File: src/rtl/vec_result_packer_pkg.sv
// Shared SIMD writeback types: pack modes, default lane geometry and the
// signed-saturating narrow used by the ALU, control unit and result packer.
package vec_pkg;

  localparam int DEF_NUM_LANES = 16;
  localparam int DEF_LANE_W    = 32;
  localparam int DEF_HALF_W    = DEF_LANE_W / 2;

  typedef enum logic [1:0] {
    PM_FULL  = 2'b00,
    PM_TRUNC = 2'b01,
    PM_SAT   = 2'b10
  } pack_mode_t;

  typedef enum logic {
    ST_IDLE = 1'b0,
    ST_SEND = 1'b1
  } pk_state_t;

  // Encoding 2'b11 is reserved and behaves as full width.
  function automatic pack_mode_t decode_mode(input logic [1:0] m);
    pack_mode_t r;
    case (m)
      2'b01:   r = PM_TRUNC;
      2'b10:   r = PM_SAT;
      default: r = PM_FULL;
    endcase
    return r;
  endfunction

  function automatic logic [DEF_HALF_W-1:0] sat_narrow(input logic [DEF_LANE_W-1:0] v);
    logic [DEF_HALF_W:0]   upper;
    logic [DEF_HALF_W-1:0] r;
    upper = v[DEF_LANE_W-1:DEF_HALF_W-1];
    if ((&upper) || !(|upper)) r = v[DEF_HALF_W-1:0];
    else if (v[DEF_LANE_W-1])  r = {1'b1, {(DEF_HALF_W-1){1'b0}}};
    else                       r = {1'b0, {(DEF_HALF_W-1){1'b1}}};
    return r;
  endfunction

endpackage

File: src/rtl/vec_result_packer_lane_narrow.sv
// One lane of the result packer: combinational truncate or signed saturate
// from LANE_W down to LANE_W/2 bits.
module lane_narrow
  import vec_pkg::*;
#(
  parameter int LANE_W = DEF_LANE_W
) (
  input  logic [LANE_W-1:0]   lane_i,
  input  pack_mode_t          mode_i,
  output logic [LANE_W/2-1:0] narrow_o
);

  localparam int HALF_W = LANE_W / 2;

  logic [HALF_W:0]   upper;
  logic              ovf;
  logic [HALF_W-1:0] sat;

  // The value fits when the dropped bits plus the new sign bit are all copies of the sign.
  always_comb begin
    upper = lane_i[LANE_W-1:HALF_W-1];
    ovf   = !((&upper) || !(|upper));
    if (!ovf)               sat = lane_i[HALF_W-1:0];
    else if (lane_i[LANE_W-1]) sat = {1'b1, {(HALF_W-1){1'b0}}};
    else                    sat = {1'b0, {(HALF_W-1){1'b1}}};
    narrow_o = (mode_i == PM_SAT) ? sat : lane_i[HALF_W-1:0];
  end

endmodule

File: src/rtl/vec_result_packer.sv
// SIMD writeback packer: captures one lane vector, optionally narrows each lane,
// packs lane 0 at the LSB and streams the result as BUS_W-bit beats.
module vec_result_packer
  import vec_pkg::*;
#(
  parameter int NUM_LANES = DEF_NUM_LANES,
  parameter int LANE_W    = DEF_LANE_W,
  parameter int BUS_W     = 32
) (
  input  logic                              clk,
  input  logic                              rst,
  input  logic                              in_valid,
  output logic                              in_ready,
  input  logic [NUM_LANES-1:0][LANE_W-1:0]  in_lanes,
  input  logic [1:0]                        in_mode,
  output logic                              out_valid,
  input  logic                              out_ready,
  output logic [BUS_W-1:0]                  out_data,
  output logic                              out_last,
  output logic                              busy
);

  localparam int HALF_W    = LANE_W / 2;
  localparam int PACK_W    = NUM_LANES * LANE_W;
  localparam int NB_FULL   = PACK_W / BUS_W;
  localparam int NB_NARROW = NB_FULL / 2;
  localparam int BEAT_W    = (NB_FULL > 1) ? $clog2(NB_FULL) : 1;

  localparam logic [BEAT_W-1:0] LAST_FULL   = BEAT_W'(NB_FULL - 1);
  localparam logic [BEAT_W-1:0] LAST_NARROW = BEAT_W'(NB_NARROW - 1);

  pk_state_t          state_q, state_d;
  logic [BEAT_W-1:0]  beat_q, beat_d;
  pack_mode_t         mode_q, mode_d;
  logic [PACK_W-1:0]  pack_q, pack_d;

  pack_mode_t                            cap_mode;
  logic [NUM_LANES-1:0][HALF_W-1:0]      narrowed;
  logic [PACK_W-1:0]                     packed_narrow;
  logic [BEAT_W-1:0]                     last_idx;
  logic                                  last_beat;
  logic                                  accept;

  assign cap_mode = decode_mode(in_mode);

  for (genvar g = 0; g < NUM_LANES; g++) begin : g_lane
    lane_narrow #(.LANE_W(LANE_W)) u_narrow (
      .lane_i   (in_lanes[g]),
      .mode_i   (cap_mode),
      .narrow_o (narrowed[g])
    );
  end

  assign packed_narrow = {{(PACK_W/2){1'b0}}, narrowed};

  // Handshakes: a transfer happens on a rising edge where valid & ready are both
  // high; valid never depends on ready, and a stalled beat holds data and last.
  // in_ready also rises on the final beat handshake so vectors stream back to back.
  always_comb begin
    last_idx  = (mode_q == PM_FULL) ? LAST_FULL : LAST_NARROW;
    out_valid = (state_q == ST_SEND);
    busy      = (state_q == ST_SEND);
    last_beat = out_valid && (beat_q == last_idx);
    out_last  = last_beat;
    out_data  = out_valid ? pack_q[beat_q*BUS_W +: BUS_W] : '0;
    in_ready  = ((state_q == ST_IDLE) || (last_beat && out_ready)) && !rst;
    accept    = in_valid && in_ready;
  end

  always_comb begin
    state_d = state_q;
    beat_d  = beat_q;
    mode_d  = mode_q;
    pack_d  = pack_q;
    case (state_q)
      ST_IDLE: begin
        if (accept) begin
          state_d = ST_SEND;
          beat_d  = '0;
          mode_d  = cap_mode;
          pack_d  = (cap_mode == PM_FULL) ? in_lanes : packed_narrow;
        end
      end
      ST_SEND: begin
        if (out_ready) begin
          if (last_beat) begin
            if (accept) begin
              beat_d = '0;
              mode_d = cap_mode;
              pack_d = (cap_mode == PM_FULL) ? in_lanes : packed_narrow;
            end else begin
              state_d = ST_IDLE;
            end
          end else begin
            beat_d = beat_q + BEAT_W'(1);
          end
        end
      end
      default: state_d = ST_IDLE;
    endcase
  end

  always_ff @(posedge clk) begin
    if (rst) begin
      state_q <= ST_IDLE;
      beat_q  <= '0;
      mode_q  <= PM_FULL;
      pack_q  <= '0;
    end else begin
      state_q <= state_d;
      beat_q  <= beat_d;
      mode_q  <= mode_d;
      pack_q  <= pack_d;
    end
  end

endmodule

File: config.mk
export PLATFORM = asap7
export DESIGN_NAME = vec_result_packer
export DESIGN_NICKNAME = d
export VERILOG_FILES = /design/src/rtl/vec_result_packer_pkg.sv /design/src/rtl/vec_result_packer_lane_narrow.sv /design/src/rtl/vec_result_packer.sv
export SDC_FILE = /design/constraint.sdc
export NUM_CORES = 2
export LEC_CHECK = 0
export ABC_AREA = 1
export ABC_CLOCK_PERIOD_IN_PS = 395
export BUFFER_PORTS_ARGS = -buffer_cell BUFx2_ASAP7_75t_R
export CAP_MARGIN = 20
export CORE_MARGIN = 2
export CORE_UTILIZATION = 40
export CORNER = BC
export CTS_CLUSTER_SIZE = 30
export DETAILED_ROUTE_END_ITERATION = 10
export GPL_TIMING_DRIVEN = 0
export SLEW_MARGIN = 10
export SYNTH_ARGS = -nofsm -noshare
export SYNTH_HDL_FRONTEND = slang
export SYNTH_SLANG_ARGS = --single-unit
File: constraint.sdc
# times in ps, capacitances in fF
create_clock -name clk -period 395 [get_ports clk]
set_clock_uncertainty 15 [all_clocks]
set_input_delay 19.75 -clock clk [delete_from_list [all_inputs] [get_ports clk]]
set_output_delay 19.75 -clock clk [all_outputs]
set_load 3 [all_outputs]
==> impl_metrics.env <==
export IMPL_violations="negative hold slack"
export IMPL_timing_hold_ws_ps=-44.5
export IMPL_p_comb_frac=0.343
export IMPL_ant_nets=0
export IMPL_grtUsageTotal=0.153
export IMPL_numCtsBuffers=30
export IMPL_core_area_um2=1280
export IMPL_ir_worst_vdd_mv=5.56
export IMPL_cts_root_buf="BUFx8"
export IMPL_grt_pass1_wl_um=29500
export IMPL_gr_total_overflow=0
export IMPL_worst_pin_slew_ps=142
export IMPL_synthCells=4475
export IMPL_min_path_cells=4
export IMPL_drc=0
export IMPL_pwr_share_clk=0.298
export IMPL_cts_buffer_depth=3
export IMPL_vias=57600
export IMPL_routedWlPerCell_um=2.94
export IMPL_status="finished, violations left"
export IMPL_hold_viol=156
export IMPL_dpl_cell_area_um2=567
export IMPL_post_synth_top_area_cell="DFFHQNx1"
export IMPL_slew_headroom=0.555
export IMPL_design_area_um2=757
export IMPL_async_flop_share=0
export IMPL_syn_nets=4993
export IMPL_rr_worst_depth=11
export IMPL_dieArea_um2=1600
export IMPL_max_cap_violations=0
export IMPL_ys_ff_latch=519
export IMPL_finalSetupViolations=0
export IMPL_final_max_slew_viol_count=0
export IMPL_switchingPower_mw=2.05
export IMPL_synth_area_um2=518
export IMPL_first_pass_iters=4
export IMPL_fin_setup_tns_ps=0
export IMPL_p_seq_frac=0.359
export IMPL_ios=554
export IMPL_drt_total_wl_um=22900
export IMPL_drt_iter0_drc=1020
export IMPL_synthToLayoutAreaGrowth_pct=46.3
export IMPL_die_w_um=40.0
export IMPL_fin_nets=7962
export IMPL_synth_flop_cell="DFFHQNx1"
export IMPL_htreeDepth=1
export IMPL_worstPathRequired_ps=360
export IMPL_p_int_mw=4.18
export IMPL_p_leak_nw=463
export IMPL_swShare=0.329
export IMPL_crit_path_end_kind="primary output"
export IMPL_syn_area_per_cell_um2=0.116
export IMPL_yosysSeqAreaShare=0.292
export IMPL_gp_congestion=0.673
export IMPL_crit_fanout=10
export IMPL_start_kind="flop"
export IMPL_synth_cell_type_count=29
export IMPL_clock_latency_ps=84
export IMPL_start_util=0.404
export IMPL_yosysWarnings=1
export IMPL_worstPathArrival_ps=355
export IMPL_post_cts_setup_buffer_count=0
export IMPL_drive_above_1_share=0.481
export IMPL_hp_class="in -> reg"
export IMPL_port_buffers=551
export IMPL_rsz0062_at_grt="false"
export IMPL_grt_max_degree=24
export IMPL_fmax_mhz=2570
export IMPL_diodes=0
export IMPL_dp_hpwl_um=17400
export IMPL_period_needed_ps=389
export IMPL_cts_sinks=519
export IMPL_first_global_vias=45100
export IMPL_period_share=0.986
export IMPL_synth_top_area_share=0.292
export IMPL_p_total_mw=6.24
export IMPL_fp_dieH_um=40.0
export IMPL_tritoncts="done"
export IMPL_powerDensity_nw_per_um2=8240
export IMPL_clkSlewWorstSetupHoldPaths_ps=15
export IMPL_ys_top_cells_by_area="DFFHQNx1 (29%), OAI21x1 (13%), AOI21x1 (13%), AO21x1 (7.7%), OR4x1 (6.8%)"
export IMPL_vias_per_cell=7.39
export IMPL_num_rows=132
export IMPL_worstSetupPathType="reg -> out"
[critical path, cell delays in order, from the launching register on]
cell	delay (ps)
DFFHQNx1	35
BUFx3	23
INVx1	14
BUFx2	29
BUFx2	38
AOI21x1	21
OR4x1	35
NAND3x1	21
AOI21x1	18
BUFx2	22
[area by class of cell]
cell class              instances  area (um^2)
well taps                     331         9.65
clock inverters                 8         1.44
plain buffers                 453         34.2
inverters                     438         19.2
clock buffers                  47         14.0
multi-input cells            3065          313
fillers                      7097          523
flip-flops and latches        519          151
repair buffers               2937          214
[routing by layer]
metal | wire length [um] | vias to the layer above | global-route usage | part of all wire
M1 | - | 21400 | - | -
M2 | 7310 | 30700 | 0.329 | 0.32
M3 | 10900 | 4801 | 0.305 | 0.48
M4 | 3320 | 691 | 0.0599 | 0.14
M5 | 1350 | 20 | 0.0532 | 0.059
M6 | 35 | 4 | 0 | 0.0015
M7 | 12 | - | 0 | 0.00052
[cell usage after synthesis (22+ instances only)]
cell and count:
DFFHQNx1 519, OR4x1 343, OAI21x1 595, NAND2x1 312
INVx1 437, OR2x2 26, BUFx2 420, AOI21x1 561
AND4x1 56, AND3x1 22, BUFx3 27, NAND3x1 36
NOR2x1 251, AO21x1 456, OA21x2 94, OR3x1 278
[kinds of logic after synthesis]
group	count (synthesis)	synth area share
compound gates	1717	0.360
xor+xnor	4	0.00124
buf+inv	891	0.102
flops	519	0.292
simple gates	1344	0.244
[sequential cells by signal, summed over array words and instances (netlist names)]
name	cells
beat_q	4
busy	1
mode_q	2
pack_q	512
[path summary, 6_finish.rpt]
kind,from,to,slack (ps)
min,in_lanes[367],pack_q[367],-45
min reg2reg,pack_q[15],pack_q[15],21
max reg2reg,beat_q[0],pack_q[504],55
max,beat_q[0],out_data[13],6
[placed cells by master (no fill, tap or decap), types with 6 or more instances in the layout]
master and instances:
AND3x1 22, NAND3x1 36, OAI21x1 595, OA21x2 94, OR2x2 26, BUFx12 8
BUFx2 3344, OR3x1 278, AND4x1 56, DFFHQNx1 518, BUFx3 35, AND2x2 15
BUFx6f 6, NOR2x1 251, BUFx4f 8, BUFx16f 27, INVx1 437, BUFx24 6
OR4x1 343, NAND2x1 311, AO221x1 7, AOI21x1 561, AO21x1 456
[timing repair]
action                                  CTS  global route
pin swaps                                 0             0
setup endpoints to repair                32            27
endpoints found under the hold margin   518           386
hold buffers                           1086          1300
gates resized for setup                   8            12
[power groups by stage]
| stage | combinational (mW) | clock, mW | sequential, mW |
|---|---|---|---|
| final | 2.14 | 1.86 | 2.24 |
| after global routing | 2.19 | 1.90 | 2.24 |
| after CTS | 1.77 | 1.84 | 2.24 |
| after detailed placement | 1.53 | 0 | 2.31 |
| after global placement | 1.53 | 0 | 2.31 |
| after floorplan | 1.12 | 0 | 2.28 |
[per-stage QoR]
step / cells / setup slack [ps] / utilization
after global placement: 5357 / 52.4 / 0.443
final: 7798 / 5.62 / 0.592
after detailed placement: 5357 / 53.2 / 0.443
after CTS: 6498 / 4.44 / 0.517
after global routing: 7798 / 0.306 / 0.592
after floorplan: 4475 / 141 / -
Note: power is estimated with default switching activity, not from simulation.
